Note: the PDK is modified. The flow below ran on IHP SG13G2 with a modified .lib file, in which the cells' delays, pin capacitances and power were randomly rescaled. The results are therefore not those of the original IHP SG13G2. The other PDK files (.lef, .gds, wire RC) are unchanged.

<file path="config.mk">
export PLATFORM = ihp-sg13g2
export DESIGN_NAME = svn_capture
export DESIGN_NICKNAME = d
export VERILOG_FILES = /design/src/rtl/svn_capture.sv
export SDC_FILE = /design/constraint.sdc
export NUM_CORES = 1
export LEC_CHECK = 0
export BUFFER_PORTS_ARGS = -buffer_cell sg13g2_buf_2
export CAP_MARGIN = 15
export CORE_MARGIN = 35
export CORE_UTILIZATION = 53
export CTS_CLUSTER_SIZE = 7
export DETAILED_ROUTE_END_ITERATION = 7
export GPL_TIMING_DRIVEN = 0
export HOLD_SLACK_MARGIN = 0.08
export LIB_FILES = /design/modified/sg13g2_stdcell_typ_1p20V_25C.lib
export PLACE_DENSITY_LB_ADDON = 0.1
export SLEW_MARGIN = 20
export SYNTH_ARGS = -nofsm -noshare
export SYNTH_HDL_FRONTEND = slang
export SYNTH_SLANG_ARGS = --single-unit
</file>
<file path="constraint.sdc">
create_clock -name clk -period 3.64 [get_ports clk]
set_input_delay 0.728 -clock clk [delete_from_list [all_inputs] [get_ports clk]]
set_output_delay 0.728 -clock clk [all_outputs]
set_load 0.01 [all_outputs]
</file>
<file path="src/rtl/svn_capture.sv">
// svn_capture: recovers the hex value shown on a multiplexed 8-digit,
// 7-segment display by watching its active-low anode and cathode lines.
// Each {an,seg} pattern must stay stable for SETTLE cycles before it is
// captured once. A capture decodes the segments into the selected digit.
module svn_capture #(
  parameter int SETTLE = 4
) (
  input  logic        clk,
  input  logic        rst_n,
  input  logic [7:0]  an,
  input  logic [6:0]  seg,
  input  logic        clr,
  output logic [31:0] digits,
  output logic [7:0]  dvalid,
  output logic        frame_done,
  output logic        seg_err,
  output logic        an_err
);

  localparam logic [14:0] IDLE   = {8'hFF, 7'h7F};
  localparam logic [7:0]  CAP_AT = 8'(SETTLE - 1);
  localparam logic [7:0]  SAT    = 8'(SETTLE);

  logic [14:0] in_q;
  logic [14:0] in_qq;
  logic [7:0]  cnt;
  logic [7:0]  seen;

  logic [7:0]  sel;
  logic [6:0]  q_seg;
  logic        capture;
  logic        multi_low;
  logic        one_low;
  logic        cap_one;
  logic        cap_multi;
  logic [3:0]  dec;
  logic        dec_ok;
  logic [7:0]  seen_set;
  logic        frame_hit;
  logic [31:0] digits_next;
  logic [7:0]  dvalid_next;

  // Sample the pins, keep the previous sample, and count the dwell time.
  always_ff @(posedge clk) begin
    if (!rst_n) begin
      in_q  <= IDLE;
      in_qq <= IDLE;
      cnt   <= 8'd0;
    end else begin
      in_q  <= {an, seg};
      in_qq <= in_q;
      if (in_q != in_qq) begin
        cnt <= 8'd0;
      end else if (cnt != SAT) begin
        cnt <= cnt + 8'd1;
      end
    end
  end

  // Anode lines are active-low, so invert them to get a select mask.
  assign sel       = ~in_q[14:7];
  assign q_seg     = in_q[6:0];
  // cnt saturates at SETTLE, so it only passes SETTLE-1 once per dwell.
  assign capture   = (cnt == CAP_AT) && (in_q == in_qq);
  assign multi_low = (sel & (sel - 8'd1)) != 8'd0;
  assign one_low   = (sel != 8'd0) && !multi_low;
  // clr overrides a capture in the same cycle, including its pulses.
  assign cap_one   = capture && one_low && !clr;
  assign cap_multi = capture && multi_low && !clr;

  // Decode the active-low segment pattern {CA..CG} into a hex nibble.
  always_comb begin
    dec    = 4'h0;
    dec_ok = 1'b1;
    case (q_seg)
      7'b0000001: dec = 4'h0;
      7'b1001111: dec = 4'h1;
      7'b0010010: dec = 4'h2;
      7'b0000110: dec = 4'h3;
      7'b1001100: dec = 4'h4;
      7'b0100100: dec = 4'h5;
      7'b0100000: dec = 4'h6;
      7'b0001111: dec = 4'h7;
      7'b0000000: dec = 4'h8;
      7'b0000100: dec = 4'h9;
      7'b1110010: dec = 4'hA;
      7'b1100110: dec = 4'hB;
      7'b1011100: dec = 4'hC;
      7'b0110100: dec = 4'hD;
      7'b1100000: dec = 4'hE;
      7'b1111111: dec = 4'hF;
      default:    dec_ok = 1'b0;
    endcase
  end

  // A digit counts as seen even when its pattern was undecodable.
  assign seen_set  = seen | (cap_one ? sel : 8'h00);
  assign frame_hit = cap_one && (seen_set == 8'hFF);

  // Per-digit next values: only the single selected digit changes, and a
  // bad pattern keeps the old nibble but drops its valid flag.
  genvar gi;
  generate
    for (gi = 0; gi < 8; gi++) begin : g_digit
      assign digits_next[4*gi +: 4] = (cap_one && sel[gi] && dec_ok) ? dec
                                                                    : digits[4*gi +: 4];
      assign dvalid_next[gi]        = (cap_one && sel[gi]) ? dec_ok : dvalid[gi];
    end
  endgenerate

  // Captured data, frame tracking and the one-cycle event pulses.
  always_ff @(posedge clk) begin
    if (!rst_n) begin
      digits     <= 32'd0;
      dvalid     <= 8'd0;
      seen       <= 8'd0;
      frame_done <= 1'b0;
      seg_err    <= 1'b0;
      an_err     <= 1'b0;
    end else if (clr) begin
      digits     <= 32'd0;
      dvalid     <= 8'd0;
      seen       <= 8'd0;
      frame_done <= 1'b0;
      seg_err    <= 1'b0;
      an_err     <= 1'b0;
    end else begin
      digits     <= digits_next;
      dvalid     <= dvalid_next;
      seen       <= frame_hit ? 8'd0 : seen_set;
      frame_done <= frame_hit;
      seg_err    <= cap_one && !dec_ok;
      an_err     <= cap_multi;
    end
  end

endmodule

</file>
<file path="ihp-sg13g2_excerpts/config.mk">
# Excerpt of ihp-sg13g2/config.mk
# A value set with ?= is a default, which the design's own settings replace.
export DONT_USE_CELLS += \
sg13g2_lgcp_1 \
sg13g2_sighold \
sg13g2_slgcp_1 \
sg13g2_dfrbp_2
export IO_PLACER_V ?= Metal2
export IO_PLACER_H ?= Metal3
export CORE_MARGIN ?= 17.5
export PLACE_DENSITY ?= 0.65
export MIN_ROUTING_LAYER    ?= Metal2
export MAX_ROUTING_LAYER    ?= Metal5
</file>
<file path="ihp-sg13g2_excerpts/tech.lef">
# Excerpt of ihp-sg13g2/lef/sg13g2_tech.lef
LAYER Metal1
  TYPE ROUTING ;
  DIRECTION HORIZONTAL ;
  PITCH 0.42 ;
  WIDTH 0.16 ;
END Metal1
LAYER Metal2
  TYPE ROUTING ;
  DIRECTION VERTICAL ;
  PITCH 0.48 ;
  WIDTH 0.20 ;
END Metal2
LAYER Metal3
  TYPE ROUTING ;
  DIRECTION HORIZONTAL ;
  PITCH 0.42 ;
  WIDTH 0.20 ;
END Metal3
LAYER Metal4
  TYPE ROUTING ;
  DIRECTION VERTICAL ;
  PITCH 0.48 ;
  WIDTH 0.20 ;
END Metal4
LAYER Metal5
  TYPE ROUTING ;
  DIRECTION HORIZONTAL ;
  PITCH 0.42 ;
  WIDTH 0.20 ;
END Metal5
# Excerpt of ihp-sg13g2/lef/sg13g2_stdcell.lef
SITE CoreSite
  CLASS CORE ;
  SIZE 0.48 BY 3.78 ;
END CoreSite
</file>
<file path="ihp-sg13g2_excerpts/setRC.tcl">
# Excerpt of ihp-sg13g2/setRC.tcl
# kohm/um and pF/um, for estimates until the routed wires are extracted.
set_layer_rc -layer Metal2 -resistance 2.53519E-03 -capacitance 1.69121E-04
set_layer_rc -layer Metal3 -resistance 1.54329E-03 -capacitance 1.82832E-04
set_layer_rc -layer Metal4 -resistance 6.31424E-04 -capacitance 1.66454E-04
set_layer_rc -layer Metal5 -resistance 6.84051E-04 -capacitance 8.57431E-05
set_wire_rc -signal -resistance 2.07259E-03 -capacitance 1.73072E-04
set_wire_rc -clock -resistance 2.48603E-03 -capacitance 1.44812E-04
</file>
<file path="ihp-sg13g2_excerpts/modified/cells.lib">
/* modified .lib (not the original values) */
/* Excerpt of the modified library that the flow read. It holds, for a selection of cell families,
   the type with the most total area after synthesis of the first run. It also covers part of the
   worst setup path after layout of the first run. Some of that path's arcs have their delay table,
   with only the index points near the path's slews and loads. Of an arc's conditions, only those
   that set its delay on the path are kept. The other tables are samples, cut to their first index
   points. Everything else is left out. */
/* /design/modified/sg13g2_stdcell_typ_1p20V_25C.lib (modified) */
library (sg13g2_stdcell_typ_1p20V_25C) {
  delay_model : table_lookup;
  capacitive_load_unit (1,pf);
  leakage_power_unit : "1pW";
  time_unit : "1ns";
  voltage_unit : "1V";
  input_threshold_pct_fall : 50;
  input_threshold_pct_rise : 50;
  nom_voltage : 1.2;
  output_threshold_pct_fall : 50;
  output_threshold_pct_rise : 50;
  slew_lower_threshold_pct_fall : 20;
  slew_lower_threshold_pct_rise : 20;
  slew_upper_threshold_pct_fall : 80;
  slew_upper_threshold_pct_rise : 80;
  power_lut_template (POWER_7x7ds1) {
    variable_1 : input_transition_time;
    variable_2 : total_output_net_capacitance;
  }
  lu_table_template (TIMING_DELAY_7x7ds1) {
    variable_1 : input_net_transition;
    variable_2 : total_output_net_capacitance;
  }
  power_lut_template (passive_POWER_7x1ds1) {
    variable_1 : input_transition_time;
  }
  cell (sg13g2_a21oi_1) {
    area : 9.072;
    cell_leakage_power : 195.756;
    pin (Y) {
      direction : "output";
      function : "!((A1*A2)+B1)";
      max_capacitance : 0.3;
      timing () {
        related_pin : "A1";
        timing_sense : negative_unate;
        timing_type : combinational;
        cell_rise (TIMING_DELAY_7x7ds1) {
          index_1 ("0.0186, 0.0966, 0.174");
          index_2 ("0.001, 0.0234, 0.039");
          values ( \
            "0.064267, 0.244823, 0.368168", \
            "0.0995275, 0.289292, 0.413218", \
            "0.118829, 0.326679, 0.452182" \
          );
        }
      }
    }
    pin (A1) {
      direction : "input";
      capacitance : 0.00220016;
      rise_capacitance : 0.00217972;
      fall_capacitance : 0.0022206;
    }
    pin (A2) {
      direction : "input";
      capacitance : 0.00222613;
      rise_capacitance : 0.00225995;
      fall_capacitance : 0.00219231;
    }
    pin (B1) {
      direction : "input";
      capacitance : 0.00210115;
      rise_capacitance : 0.00215262;
      fall_capacitance : 0.00204969;
    }
  }
  cell (sg13g2_and2_1) {
    area : 9.072;
    cell_leakage_power : 178.893;
    pin (X) {
      direction : "output";
      function : "(A*B)";
      max_capacitance : 0.3;
      internal_power () {
        related_pin : "B";
        rise_power (POWER_7x7ds1) {
          index_1 ("0.0186, 0.0966, 0.174");
          index_2 ("0.001, 0.0234");
          values ( \
            "0.0130319, 0.0137031", \
            "0.0126208, 0.0132216", \
            "0.0125459, 0.0130467" \
          );
        }
      }
    }
    pin (A) {
      direction : "input";
      capacitance : 0.00254256;
      rise_capacitance : 0.00254437;
      fall_capacitance : 0.00254074;
    }
    pin (B) {
      direction : "input";
      capacitance : 0.00253612;
      rise_capacitance : 0.0025895;
      fall_capacitance : 0.00248274;
    }
  }
  cell (sg13g2_and4_1) {
    area : 14.5152;
    pin (X) {
      direction : "output";
      function : "(A*B*C*D)";
      max_capacitance : 0.3;
      timing () {
        related_pin : "C";
        timing_sense : positive_unate;
        timing_type : combinational;
        cell_rise (TIMING_DELAY_7x7ds1) {
          index_1 ("0.174, 0.3294");
          index_2 ("0.001, 0.0234");
          values ( \
            "0.22824, 0.332362", \
            "0.270023, 0.378029" \
          );
        }
      }
    }
    pin (A) {
      direction : "input";
      capacitance : 0.00236977;
      rise_capacitance : 0.0023564;
      fall_capacitance : 0.00238314;
    }
    pin (B) {
      direction : "input";
      capacitance : 0.00249579;
      rise_capacitance : 0.00253026;
      fall_capacitance : 0.00246131;
    }
    pin (C) {
      direction : "input";
      capacitance : 0.00249119;
      rise_capacitance : 0.00253497;
      fall_capacitance : 0.00244741;
    }
    pin (D) {
      direction : "input";
      capacitance : 0.00249915;
      rise_capacitance : 0.00255237;
      fall_capacitance : 0.00244592;
    }
  }
  cell (sg13g2_buf_1) {
    area : 7.2576;
    cell_leakage_power : 270.277;
    pin (X) {
      direction : "output";
      function : "A";
      max_capacitance : 0.3;
    }
    pin (A) {
      direction : "input";
      capacitance : 0.00185598;
      rise_capacitance : 0.00188004;
      fall_capacitance : 0.00183192;
    }
  }
  cell (sg13g2_buf_2) {
    area : 9.072;
    pin (X) {
      direction : "output";
      function : "A";
      max_capacitance : 0.6;
      timing () {
        related_pin : "A";
        timing_sense : positive_unate;
        timing_type : combinational;
        cell_fall (TIMING_DELAY_7x7ds1) {
          index_1 ("0.174, 0.3294, 0.6408");
          index_2 ("0.001, 0.0468, 0.078");
          values ( \
            "0.179349, 0.275142, 0.327499", \
            "0.229154, 0.331989, 0.38426", \
            "0.296546, 0.41226, 0.465975" \
          );
        }
      }
    }
    pin (A) {
      direction : "input";
      capacitance : 0.00214779;
      rise_capacitance : 0.00218366;
      fall_capacitance : 0.00211193;
    }
  }
  cell (sg13g2_dfrbpq_1) {
    area : 48.9888;
    cell_leakage_power : 1194.61;
    pin (Q) {
      direction : "output";
      function : "IQ";
      max_capacitance : 0.3;
      timing () {
        related_pin : "CLK";
        timing_sense : non_unate;
        timing_type : rising_edge;
        cell_rise (TIMING_DELAY_7x7ds1) {
          index_1 ("0.0186, 0.0966");
          index_2 ("0.001, 0.0234");
          values ( \
            "0.221963, 0.31461", \
            "0.275314, 0.368777" \
          );
        }
      }
    }
    pin (CLK) {
      direction : "input";
      capacitance : 0.00210496;
      rise_capacitance : 0.00225671;
      fall_capacitance : 0.00192791;
      internal_power () {
        rise_power (passive_POWER_7x1ds1) {
          index_1 ("0.0186, 0.0966");
          values ( \
            "0.0144713, 0.0139653" \
          );
        }
      }
    }
    pin (D) {
      direction : "input";
      capacitance : 0.00107891;
      rise_capacitance : 0.00107124;
      fall_capacitance : 0.00108659;
    }
    pin (RESET_B) {
      direction : "input";
      capacitance : 0.00386586;
      rise_capacitance : 0.00387341;
      fall_capacitance : 0.00385957;
    }
    ff (IQ,IQN) {
      clear : "RESET_B'";
      clocked_on : "CLK";
      next_state : "D";
    }
  }
  cell (sg13g2_inv_1) {
    area : 5.4432;
    cell_leakage_power : 159.398;
    pin (Y) {
      direction : "output";
      function : "!(A)";
      max_capacitance : 0.3;
      timing () {
        related_pin : "A";
        timing_sense : negative_unate;
        timing_type : combinational;
        cell_rise (TIMING_DELAY_7x7ds1) {
          index_1 ("0.0186, 0.0966");
          index_2 ("0.001, 0.0234, 0.039");
          values ( \
            "0.0283793, 0.117158, 0.176829", \
            "0.0549701, 0.175783, 0.237832" \
          );
        }
      }
    }
    pin (A) {
      direction : "input";
      capacitance : 0.00215059;
      rise_capacitance : 0.0021894;
      fall_capacitance : 0.00211178;
    }
  }
  cell (sg13g2_mux2_1) {
    area : 18.144;
    cell_leakage_power : 475.434;
    pin (X) {
      direction : "output";
      function : "(!S*A0)+(S*A1)";
      max_capacitance : 0.3;
      timing () {
        related_pin : "S";
        timing_sense : negative_unate;
        timing_type : combinational;
        when : "(A0 * !A1)";
        cell_rise (TIMING_DELAY_7x7ds1) {
          index_1 ("0.0966, 0.174, 0.3294");
          index_2 ("0.001, 0.0234");
          values ( \
            "0.275397, 0.403687", \
            "0.31371, 0.441952", \
            "0.368091, 0.496451" \
          );
        }
      }
      internal_power () {
        related_pin : "S";
        rise_power (POWER_7x7ds1) {
          index_1 ("0.0186, 0.0966");
          index_2 ("0.001, 0.0234, 0.039");
          values ( \
            "0.015249, 0.0158884, 0.0159346", \
            "0.0150955, 0.0157025, 0.0158006" \
          );
        }
      }
    }
    pin (A0) {
      direction : "input";
      capacitance : 0.0025303;
      rise_capacitance : 0.00256894;
      fall_capacitance : 0.00249165;
    }
    pin (A1) {
      direction : "input";
      capacitance : 0.002625;
      rise_capacitance : 0.00266348;
      fall_capacitance : 0.00258651;
    }
    pin (S) {
      direction : "input";
      capacitance : 0.00459578;
      rise_capacitance : 0.0046379;
      fall_capacitance : 0.00455367;
    }
  }
  cell (sg13g2_nand2b_1) {
    area : 9.072;
    cell_leakage_power : 306.111;
    pin (Y) {
      direction : "output";
      function : "!(!A_N*B)";
      max_capacitance : 0.3;
    }
    pin (A_N) {
      direction : "input";
      capacitance : 0.00251124;
      rise_capacitance : 0.00254475;
      fall_capacitance : 0.00247773;
    }
    pin (B) {
      direction : "input";
      capacitance : 0.00338841;
      rise_capacitance : 0.00352096;
      fall_capacitance : 0.00325588;
    }
  }
  cell (sg13g2_nand4_1) {
    area : 10.8864;
    pin (Y) {
      direction : "output";
      function : "!(A*B*C*D)";
      max_capacitance : 0.3;
      timing () {
        related_pin : "C";
        timing_sense : negative_unate;
        timing_type : combinational;
        cell_fall (TIMING_DELAY_7x7ds1) {
          index_1 ("0.0966, 0.174, 0.3294");
          index_2 ("0.001, 0.0234");
          values ( \
            "0.170889, 0.467976", \
            "0.200104, 0.510467", \
            "0.243256, 0.586785" \
          );
        }
      }
    }
    pin (A) {
      direction : "input";
      capacitance : 0.00321555;
      rise_capacitance : 0.00325077;
      fall_capacitance : 0.00318033;
    }
    pin (B) {
      direction : "input";
      capacitance : 0.00337158;
      rise_capacitance : 0.00347982;
      fall_capacitance : 0.00326333;
    }
    pin (C) {
      direction : "input";
      capacitance : 0.00339256;
      rise_capacitance : 0.00351503;
      fall_capacitance : 0.00327009;
    }
    pin (D) {
      direction : "input";
      capacitance : 0.00335926;
      rise_capacitance : 0.00349582;
      fall_capacitance : 0.00322271;
    }
  }
  cell (sg13g2_nor2_1) {
    area : 7.2576;
    cell_leakage_power : 207.309;
    pin (Y) {
      direction : "output";
      function : "!(A+B)";
      max_capacitance : 0.3;
      timing () {
        related_pin : "A";
        timing_sense : negative_unate;
        timing_type : combinational;
        cell_rise (TIMING_DELAY_7x7ds1) {
          index_1 ("0.0186, 0.0966");
          index_2 ("0.001, 0.0234");
          values ( \
            "0.0683751, 0.281855", \
            "0.106945, 0.332585" \
          );
        }
      }
    }
    pin (A) {
      direction : "input";
      capacitance : 0.00319271;
      rise_capacitance : 0.00316279;
      fall_capacitance : 0.00322264;
    }
    pin (B) {
      direction : "input";
      capacitance : 0.00306501;
      rise_capacitance : 0.00314241;
      fall_capacitance : 0.00298761;
    }
  }
  cell (sg13g2_o21ai_1) {
    area : 9.072;
    cell_leakage_power : 329.264;
    pin (Y) {
      direction : "output";
      function : "!((A1+A2)*B1)";
      max_capacitance : 0.3;
      timing () {
        related_pin : "A1";
        timing_sense : negative_unate;
        timing_type : combinational;
        cell_rise (TIMING_DELAY_7x7ds1) {
          index_1 ("0.0186, 0.0966");
          index_2 ("0.001, 0.0234, 0.039");
          values ( \
            "0.078873, 0.26388, 0.390561", \
            "0.112511, 0.302118, 0.429133" \
          );
        }
      }
    }
    pin (A1) {
      direction : "input";
      capacitance : 0.00320297;
      rise_capacitance : 0.00329097;
      fall_capacitance : 0.00311497;
    }
    pin (A2) {
      direction : "input";
      capacitance : 0.00317357;
      rise_capacitance : 0.00335116;
      fall_capacitance : 0.00299598;
    }
    pin (B1) {
      direction : "input";
      capacitance : 0.00304915;
      rise_capacitance : 0.00313464;
      fall_capacitance : 0.00296366;
    }
  }
  cell (sg13g2_or2_1) {
    area : 9.072;
    cell_leakage_power : 175.789;
    pin (X) {
      direction : "output";
      function : "(A+B)";
      max_capacitance : 0.3;
      timing () {
        related_pin : "A";
        timing_sense : positive_unate;
        timing_type : combinational;
        cell_rise (TIMING_DELAY_7x7ds1) {
          index_1 ("0.0186, 0.0966");
          index_2 ("0.001, 0.0234, 0.039");
          values ( \
            "0.0687674, 0.149256, 0.202244", \
            "0.114107, 0.195234, 0.248287" \
          );
        }
      }
    }
    pin (A) {
      direction : "input";
      capacitance : 0.001975;
      rise_capacitance : 0.00196744;
      fall_capacitance : 0.00198255;
    }
    pin (B) {
      direction : "input";
      capacitance : 0.0018377;
      rise_capacitance : 0.00187917;
      fall_capacitance : 0.00179622;
    }
  }
  cell (sg13g2_tiehi) {
    area : 7.2576;
    cell_leakage_power : 125.423;
    pin (L_HI) {
      direction : "output";
      function : "1";
    }
  }
  cell (sg13g2_xnor2_1) {
    area : 14.5152;
    cell_leakage_power : 266.831;
    pin (Y) {
      direction : "output";
      function : "!(A^B)";
      max_capacitance : 0.3;
      timing () {
        related_pin : "A";
        timing_sense : non_unate;
        timing_type : combinational;
        cell_rise (TIMING_DELAY_7x7ds1) {
          index_1 ("0.0186, 0.0966, 0.174");
          index_2 ("0.001, 0.0234, 0.039");
          values ( \
            "0.0745227, 0.255389, 0.378595", \
            "0.112255, 0.299459, 0.423164", \
            "0.135695, 0.337523, 0.462297" \
          );
        }
      }
    }
    pin (A) {
      direction : "input";
      capacitance : 0.00500339;
      rise_capacitance : 0.00503293;
      fall_capacitance : 0.00497385;
    }
    pin (B) {
      direction : "input";
      capacitance : 0.0045286;
      rise_capacitance : 0.00454755;
      fall_capacitance : 0.00450964;
    }
  }
}
</file>
The following results are with the modified .lib, not the original.
* Use of the excerpt's cells after synthesis of the first run *
cells by type
  cell              number  area (µm²)
  dfrbpq_1          89      4,360.0
  mux2_1            24      435.5
  and2_1            39      353.8
  o21ai_1           39      353.8
  xnor2_1           21      304.8
  nand2b_1          31      281.2
  nand4_1           19      206.8
  buf_1             23      166.9
  nor2_1            19      137.9
  a21oi_1           15      136.1
  inv_1             20      108.9
  buf_2             8       72.6
  and4_1            4       58.1
  or2_1             5       45.4
  tiehi             1       7.3
  other types (16)  106     1,220.7
  total             463     8,249.7

* Slew, load and delay along the final worst setup path of the first run *
Extracted parasitics: loads include the wires, and delays are computed at the effective capacitance, not at the whole load.

launch
  path type = register to register
  clock arrival at the launching flip-flop = 0.4742 ns

arcs
  cell      timing arc  edge in and out  input wire delay (ns)  slew at the input (ns)  fanout  load (pF)  cell delay (ns)
  dfrbpq_1  CLK -> Q    rise -> rise     0.0000                 0.0504                  1       0.0047     0.2589
  buf_4     A -> X      rise -> rise     0.0000                 0.0430                  3       0.0272     0.1557
  buf_1     A -> X      rise -> rise     0.0000                 0.0640                  8       0.0534     0.3230
  and4_1    C -> X      rise -> rise     0.0010                 0.3285                  4       0.0167     0.3452
  nand4_1   D -> Y      rise -> fall     0.0001                 0.1158                  2       0.0095     0.2970
  nand4_1   A -> Y      fall -> rise     0.0000                 0.2990                  3       0.0143     0.2563
  nand4_1   C -> Y      rise -> fall     0.0002                 0.2045                  1       0.0075     0.3003
  buf_2     A -> X      fall -> fall     0.0001                 0.2316                  2       0.0195     0.2374
  buf_1     A -> X      fall -> fall     0.0004                 0.0712                  3       0.0250     0.1991
  buf_4     A -> X      fall -> fall     0.0000                 0.1242                  3       0.0164     0.1770
  buf_1     A -> X      fall -> fall     0.0001                 0.0454                  8       0.0427     0.2407
  nand2b_1  A_N -> Y    fall -> fall     0.0002                 0.2027                  2       0.0104     0.2621
  mux2_1    S -> X      fall -> rise     0.0002                 0.1580                  1       0.0023     0.3132

end of the path
  data arrival time = 3.8425 ns
  required time = 3.9432 ns
  slack = 0.1007 ns

The following results are with the modified .lib, not the original.
==> results of run 1 <==
sequential cells by signal, indices dropped and copies added, names as in the netlist:
register and count:
an_err 1, cnt 8, digits 32, dvalid 8
frame_done 1, in_q 15, in_qq 15, seen 8
seg_err 1
metrics by stage:
stage / area (um^2) / util, %
after global placement: 9420 / 62.7
after CTS: 10100 / 66.9
after global routing: 10100 / 67.0
after detailed placement: 9620 / 64.0
after floorplan: 8890 / -
final: 10100 / 67.0
worst max-delay path by stage:
stage | start | endpoint | slack, ns | cells after the start
2_1_floorplan | in_q[14] | digits[12] | 0.90 | 8
3_3_place_gp | in_q[14] | digits[9] | 0.34 | 8
3_5_place_dp | in_q[12] | digits[9] | -0.39 | 10
4_1_cts | in_q[12] | dvalid[5] | 0.03 | 12
5_1_grt | in_q[10] | dvalid[5] | 0.04 | 12
6_report | in_q[10] | dvalid[5] | 0.10 | 12
timing repair:
action                                  in CTS  in global routing
gates resized for setup                      0                  1
hold endpoints to repair                     0                  0
pin swaps                                    1                  2
gates cloned                                 0                  0
endpoints found under the setup margin      32                 36
setup buffers                                2                  2
Yosys cell counts:
library cell	number
buf_8	2
xnor2_1	21
nor3_1	9
buf_1	23
nor3_2	8
nor2_1	19
nand3_1	8
nor4_1	2
o21ai_1	39
nor2_2	1
nor4_2	4
inv_1	20
nand2b_1	31
a21o_1	2
and4_1	4
or4_1	3
buf_16	2
dfrbpq_1	89
nand4_1	19
mux2_1	24
a21oi_1	15
nand2_1	37
and2_1	39
or2_1	5
tiehi	1
nor2b_1	5
a22oi_1	10
xor2_1	4
and3_1	1
buf_4	8
buf_2	8
critical path: cells and delay by family, from the launching register on:
kind | cells | cell delay [ns]
buf+inv | 6 | 1.34
flops | 1 | 0.26
mux | 1 | 0.31
simple gates | 5 | 1.47
cell families after synthesis:
logic type,count (synthesis)
simple gates,195
flops,89
xor+xnor,25
other cells,1
compound gates,66
mux,24
buf+inv,63
power groups by stage:
stage                     combinational, mW  sequential [mW]  clock, mW
final                                 0.143             1.71      0.660
after floorplan                       0.101             1.73          0
after CTS                             0.139             1.71      0.671
after global routing                  0.154             1.70      0.707
after detailed placement              0.138             1.73          0
after global placement                0.128             1.73          0
final cells by class:
cell class                      instances  area share [%]
Buffer                                 43            4.89
Clock buffer                           17            3.89
Clock inverter                          7           0.378
Inverter                               20            1.08
Multi-Input combinational cell        310            32.5
Sequential cell                        89            43.2
Tie cell                               89            6.41
Timing Repair Buffer                   90            7.58
metal layers:
metal | vias to the layer above | track usage, %
Metal5 | - | 0
Metal4 | 3 | 0.0562
Metal3 | 140 | 10.1
Metal2 | 1669 | 14.2
Metal1 | 1937 | -
==> flow_summary.ini, run 1 <==
[global_routing]
grt_usage_pct = 5.97
antenna_found_initial = 0
grt_max_degree = 17
grt_pass1_vias = 3825
overflow = 0
grt_pass1_wl_um = 26200

[cells_and_area]
final_cell_mix = 89 x dfrbpq_1, 89 x tiehi, 69 x buf_2, 52 x buf_1
finalNetCount = 678
drive_gt1_share_pct = 16.7
syn2layout_area_growth_pct = 22.2
fillers = 712
n_antenna_cell = 0
ff_latch_area_um2 = 4360
fin_cells = 665
multi_input_area_um2 = 3280

[drt]
drtIter0Drc = 292
vias = 3749
drc = 0
wl_metal2_um = 8390
final_antenna_net_count = 0
avgRoutedWirePerCell_um = 25.5
highest_layer = Metal5
drt_pass1_iterations = 5
dr_wl_metal4_um = 694
wl_um = 17000
route.metal3.wl_um = 7880
viasPerCell = 5.64

[sta]
final_hold_viol_count = 0
max_slew_margin_pct = 76.1
setup-tns-final_ns = 0
finalSetupViolCount = 0
period_share_pct = 97.2
slew_viol_final = 0
worst_slew_pin_slew_ns = 0.600
drv_fanout = 1
whs_ns = 0.436
fmax_mhz = 283
fin_skew_ns = 0.0100
setup_ws_ns = 0.101
fin_crit_ns = 3.54
rsz0062_at_grt = no

[power]
power_frac_clock_pct = 26.3
swShare_pct = 11.6
vdd.ir_drop.worst_mv = 4.20
total_power_mw = 2.51
p_sw_mw = 0.290
power_frac_seq_pct = 68.0
power_density_nw_per_um2 = 249
p_leak_nw = 820
share_comb_of_total_power_pct = 5.7
cell_internal_pwr_mw = 2.22

[worst_setup_path]
required_ns = 3.94
reg2reg_slack_ns = 0.10
path_class = reg -> reg
crit_fanout = 8
crit_path_cell_trace = buf_4 > buf_1 > and4_1 > nand4_1 > nand4_1 > nand4_1 > buf_2 > buf_1 > buf_4 > buf_1 > nand2b_1 > mux2_1
arrival_ns = 3.84
cp-start-kind = flip-flop
r2r-end = dvalid[5]
critPathCaptureType = flip-flop
r2r-start = in_q[10]
slowest_delay_ns = 0.35
cp_slowest_cell = and4_1
rr_worst_depth = 12

[logic_synthesis]
synth_comb_area_leader = simple AND/OR/NAND/NOR gates
ys_seq_elements = 89
post_synth_num_cell_types = 31
synth.area.mux_share_pct = 5.28
synth_area_um2 = 8250
yosysWarnings = 1
synth_top_area_share_pct = 52.9
ys_seq_area_share_pct = 52.9
avgSynthCellArea_um2 = 17.8
synth-compound-area-share_pct = 7.56
synth_cells = 463
synth_simple_gate_area_share_pct = 22.5
synth_top_area_cell = dfrbpq_1
synth_xor_area_share_pct = 4.40
synth_area_leaders = dfrbpq_1 53%, mux2_1 5.3%, and2_1 4.3%, o21ai_1 4.3%, xnor2_1 3.7%

[floorplanning]
fp.dieW_um = 195
core_um2 = 15000
initial_core_util_pct = 54.9
rows = 32
dieHeight_um = 195
tap_cells = 0
die-area_um2 = 37900
io_pins = 61

[status]
outcome = finished with violations
violations = max-fanout violations

[clock_network]
clk_path_buf_depth = 2
clock-sinks = 89
hold_buffers = 0
cts_buffers = 17
cts_tree = built
cts.reportedPaths.clkPinSlew_ns = 0.05
cts_max_level = 4
clockRootBuffer = buf_4
insertion_delay_ns = 0.48

[min_path]
hold_path_end = seen[5]
hold_path.class = reg -> reg
min_path_cells = 2
hold_start = seen[5]

[placement]
placed_cells = 637
place_ws_ns = -0.388
port_buffers = 59
gp_congestion = 0.514
dp_hpwl_um = 13400

[flow_run]
drv_cap = 0
No activity file was read; power rests on OpenSTA's default activity.
==> run 2: changes to the inputs <==
--- a/config.mk
+++ b/config.mk
@@ -7,14 +7,14 @@
 export LEC_CHECK = 0
 export BUFFER_PORTS_ARGS = -buffer_cell sg13g2_buf_2
 export CAP_MARGIN = 15
-export CORE_MARGIN = 35
+export CORE_MARGIN = 24
 export CORE_UTILIZATION = 53
 export CTS_CLUSTER_SIZE = 7
 export DETAILED_ROUTE_END_ITERATION = 7
 export GPL_TIMING_DRIVEN = 0
 export HOLD_SLACK_MARGIN = 0.08
 export LIB_FILES = /design/modified/sg13g2_stdcell_typ_1p20V_25C.lib
-export PLACE_DENSITY_LB_ADDON = 0.1
+export PLACE_DENSITY = 0.76
 export SLEW_MARGIN = 20
 export SYNTH_ARGS = -nofsm -noshare
 export SYNTH_HDL_FRONTEND = slang
The following results are with the modified .lib, not the original.
==> flow_summary.ini, run 2 (synthesis gave the netlist of run 1 again) <==
[power]
vdd.ir_drop.worst_mv = 3.63
p_leak_nw = 799
power_density_nw_per_um2 = 248

[drt]
wl_um = 16200
drc = 0
avgRoutedWirePerCell_um = 24.3
wl_metal2_um = 8180
dr_wl_metal4_um = 1040
route.metal3.wl_um = 6990
vias = 3791
viasPerCell = 5.68
final_antenna_net_count = 0
drtIter0Drc = 400
drt_pass1_iterations = 5

[cells_and_area]
syn2layout_area_growth_pct = 22.5
final_core_util_pct = 67.2
ff_latch_area_um2 = 4360
finalNetCount = 681
reg_top3 = digits: 32 flops, in_q: 15 flops, in_qq: 15 flops
largest_register_ffs = 32
top_register = digits
drive_gt1_share_pct = 16.6
fillers = 758
fin_cells = 668
n_antenna_cell = 0
multi_input_area_um2 = 3280
final_cell_mix = 89 x dfrbpq_1, 89 x tiehi, 69 x buf_2, 55 x buf_1

[floorplanning]
dieHeight_um = 173
die-area_um2 = 29800
fp.dieW_um = 173
rows = 32
tap_cells = 0
io_pins = 61
core_um2 = 15000
initial_core_util_pct = 54.9

[clock_network]
cts_max_level = 4
clockRootBuffer = buf_4
insertion_delay_ns = 0.49
clk_path_buf_depth = 2
cts_tree = built
clock-sinks = 89
cts_buffers = 17
hold_buffers = 0
cts.reportedPaths.clkPinSlew_ns = 0.05

[worst_setup_path]
critPathCapture = digits[16]
reg2reg_slack_ns = 0.26
r2r-start = in_q[14]
path_class = reg -> reg
critPathCaptureType = flip-flop
rr_worst_depth = 10
required_ns = 3.95
arrival_ns = 3.69
crit_fanout = 8
r2r-end = digits[16]
cp-start-kind = flip-flop
startpoint = in_q[14]

[placement]
dp_hpwl_um = 12700
port_buffers = 59
placed_cells = 637
gp_congestion = 0.480

[sta]
final_hold_viol_count = 0
drv_fanout = 1
period_share_pct = 92.9
worst_slew_pin_slew_ns = 0.559
max_slew_margin_pct = 77.7
fin_crit_ns = 3.38
fin_skew_ns = 0.00732
rsz0062_at_grt = no
slew_viol_final = 0
finalSetupViolCount = 0
fmax_mhz = 296

[global_routing]
grt_max_degree = 17
antenna_found_initial = 0
grt_usage_pct = 7.62
grt_pass1_wl_um = 25400
grt_pass1_vias = 3787
overflow = 0

[min_path]
hold_path.class = reg -> reg

[flow_run]
drv_cap = 0

[status]
violations = max-fanout violations
outcome = finished with violations
==> run 2: cell count changes in the layout (fill, tap and decap cells not counted), sizes merged <==
| cell | delta |
|---|---|
| buf | +3 |
==> run 2: final cells by class <==
class / instances / share of cell area, %
buffer: 43 / 4.88
timing repair buffer: 93 / 7.78
clock buffer: 17 / 3.88
inverter: 20 / 1.08
sequential: 89 / 43.1
tie: 89 / 6.39
clock inverter: 7 / 0.377
multi-input combinational: 310 / 32.5
==> run 2: stage by stage <==
| stage | hold WS, ns | instance area, um^2 | power, mW | TNS (ns) | setup WS [ns] |
|---|---|---|---|---|---|
| final | 0.435 | 10100 | 2.51 | 0 | 0.259 |
| after detailed placement | 0.412 | 9620 | 1.87 | -3.32 | -0.292 |
| after floorplan | 0.383 | 8890 | 1.83 | 0 | 0.904 |
| after CTS | 0.434 | 10100 | 2.51 | 0 | 0.0179 |
| after global routing | 0.443 | 10100 | 2.57 | 0 | 0.0223 |
| after global placement | 0.404 | 9420 | 1.86 | 0 | 0.436 |
==> run 2: worst max-delay path, stage by stage (launching register included) <==
cell      delay [ns]
dfrbpq_1        0.30
buf_16          0.15
buf_1           0.31
xnor2_1         0.23
nand4_1         0.27
nor4_2          0.34
nand4_1         0.33
buf_4           0.23
buf_1           0.29
nor3_2          0.35
mux2_1          0.41
==> run 2: worst min path at each step <==
stage                     startpoint      end  slack, ns  cells past startpoint
after floorplan              seen[0]  seen[0]       0.38                      2
after global placement       seen[3]  seen[3]       0.40                      2
after detailed placement     seen[3]  seen[3]       0.41                      2
after CTS                    seen[3]  seen[3]       0.43                      2
after global routing          seg[2]  in_q[2]       0.44                      2
final                        seen[3]  seen[3]       0.44                      2
==> run 2: repair_timing <==
action / in CTS / in global routing
gates cloned: 0 / 0
pin swaps: 1 / 3
hold endpoints to repair: 0 / 0
resized for setup: 0 / 2
setup endpoints to repair: 21 / 33
setup buffers: 1 / 6
==> run 2: power breakdown <==
group          total [mW]  internal [mW]  switching (mW)
Sequential           1.71           1.70         0.00409
Clock               0.656          0.446           0.210
Combinational       0.144         0.0717          0.0724
==> run 2: metal layers <==
layer	global-route usage (%)	share of wire [%]	vias to the layer above
Metal1	-	-	1934
Metal2	19.6	50	1684
Metal3	11.5	43	173
Metal4	0.352	6.4	0
Metal5	0	0	-
==> run 3: changes to the inputs <==
==> constraint.sdc (replaced) <==
create_clock -name clk -period 3.64 [get_ports clk]
set_input_delay 0.182 -clock clk [delete_from_list [all_inputs] [get_ports clk]]
set_output_delay 0.182 -clock clk [all_outputs]
set_load 0.01 [all_outputs]
The following results are with the modified .lib, not the original.
==> flow_summary.ini, run 3 (synthesis gave the netlist of run 1 again) <==
[status]
outcome = finished with violations
violations = max-fanout violations

[clock_network]
cts_buffers = 17
clock-sinks = 89
cts_tree = built
cts.reportedPaths.clkPinSlew_ns = 0.05
cts_max_level = 4
clockRootBuffer = buf_4
insertion_delay_ns = 0.49
clk_path_buf_depth = 2

[power]
vdd.ir_drop.worst_mv = 3.63
power_density_nw_per_um2 = 244
p_leak_nw = 780

[global_routing]
grt_usage_pct = 7.71
grt_pass1_wl_um = 25700
antenna_found_initial = 0
overflow = 0
grt_max_degree = 17
grt_pass1_vias = 3831

[drt]
wl_um = 16400
final_antenna_net_count = 0
drc = 0
drt_pass1_iterations = 5
viasPerCell = 5.62
avgRoutedWirePerCell_um = 24.0
vias = 3840
drtIter0Drc = 477

[floorplanning]
initial_core_util_pct = 54.9
tap_cells = 0
die-area_um2 = 29800
rows = 32
fp.dieW_um = 173
dieHeight_um = 173
io_pins = 61
core_um2 = 15000

[sta]
period_share_pct = 93.3
rsz0062_at_grt = no
fin_skew_ns = 0.00675
max_slew_margin_pct = 78.1
finalSetupViolCount = 0
fmax_mhz = 294
worst_slew_pin_slew_ns = 0.550
slew_viol_final = 0
whs_ns = 0.133
drv_fanout = 1
final_hold_viol_count = 0
setup-tns-final_ns = 0
fin_crit_ns = 3.40

[cells_and_area]
final_cell_mix = 89 x dfrbpq_1, 89 x tiehi, 69 x buf_2, 55 x buf_1
drive_gt1_share_pct = 16.3
n_antenna_cell = 0
largest_register_ffs = 32
reg_top3 = digits: 32 flops, in_q: 15 flops, in_qq: 15 flops
fillers = 739
finalNetCount = 696
syn2layout_area_growth_pct = 25.4
top_register = digits

[worst_setup_path]
crit_fanout = 8
path_class = reg -> reg
critPathCaptureType = flip-flop
critPathTopFamily = simple AND/OR/NAND/NOR gates
slowest_delay_ns = 0.41
cp_slowest_cell = mux2_1
cp-start-kind = flip-flop
crit_path_cell_trace = buf_16 > buf_1 > xnor2_1 > nand4_1 > nor4_2 > nand4_1 > buf_4 > buf_1 > nor3_2 > mux2_1
required_ns = 3.95
arrival_ns = 3.71
crit_buf_inv = 4

[placement]
gp_congestion = 0.480
dp_hpwl_um = 12700
port_buffers = 59

[min_path]
hold_path.class = in -> reg

[flow_run]
drv_cap = 0
run 3: where the power goes:
part	switching [mW]	total [mW]	internal (mW)
clock network	0.210	0.657	0.446
logic	0.0736	0.157	0.0829
registers	0.00411	1.71	1.70
run 3: area by class of cell:
class	count	area, um^2	share of cell area, %
sequential	89	4360	42.1
multi-input combinational	310	3280	31.7
timing repair buffer	108	1030	9.96
tie	89	646	6.24
buffer	43	494	4.77
clock buffer	17	392	3.79
inverter	20	109	1.05
clock inverter	7	38.1	0.368
run 3: per-stage QoR:
| step | setup WS (ns) | instance area (um^2) | instances | total power, mW | utilization, % |
|---|---|---|---|---|---|
| 6_report | 0.244 | 10300 | 683 | 2.52 | 68.8 |
| 5_1_grt | 0.0223 | 10300 | 683 | 2.58 | 68.8 |
| 4_1_cts | 0.0179 | 10300 | 677 | 2.53 | 68.5 |
| 3_5_place_dp | -0.292 | 9620 | 637 | 1.87 | 64.0 |
| 3_3_place_gp | 0.436 | 9420 | 610 | 1.86 | 62.7 |
| 2_1_floorplan | 0.904 | 8890 | 551 | 1.83 | - |
run 3: worst paths after layout:
| path | startpoint | end | slack [ns] | depth (start not counted) |
|---|---|---|---|---|
| min reg2reg | seen[3] | seen[3] | 0.44 | 2 |
| max | in_q[12] | digits[16] | 0.24 | 10 |
| max reg2reg | in_q[12] | digits[16] | 0.24 | 10 |
| min | rst_n | cnt[2] | 0.13 | 3 |
run 3: tightest hold or removal path, cell delays in order:
cell,delay (ns)
buf_1,0.14
nand2_1,0.15
nor2_1,0.10
run 3: layer usage:
metal / routed length [um] / GRT usage (%)
Metal4: 1010 / 0.352
Metal2: 8400 / 20.0
Metal3: 6950 / 11.5
Metal5: 19 / 0
run 3: timing repair:
item	CTS	global route
setup buffers	1	6
gates resized for setup	0	2
hold buffers	15	0
pin swaps	1	3
endpoints found under the setup margin	21	33
endpoints found under the hold margin	15	0
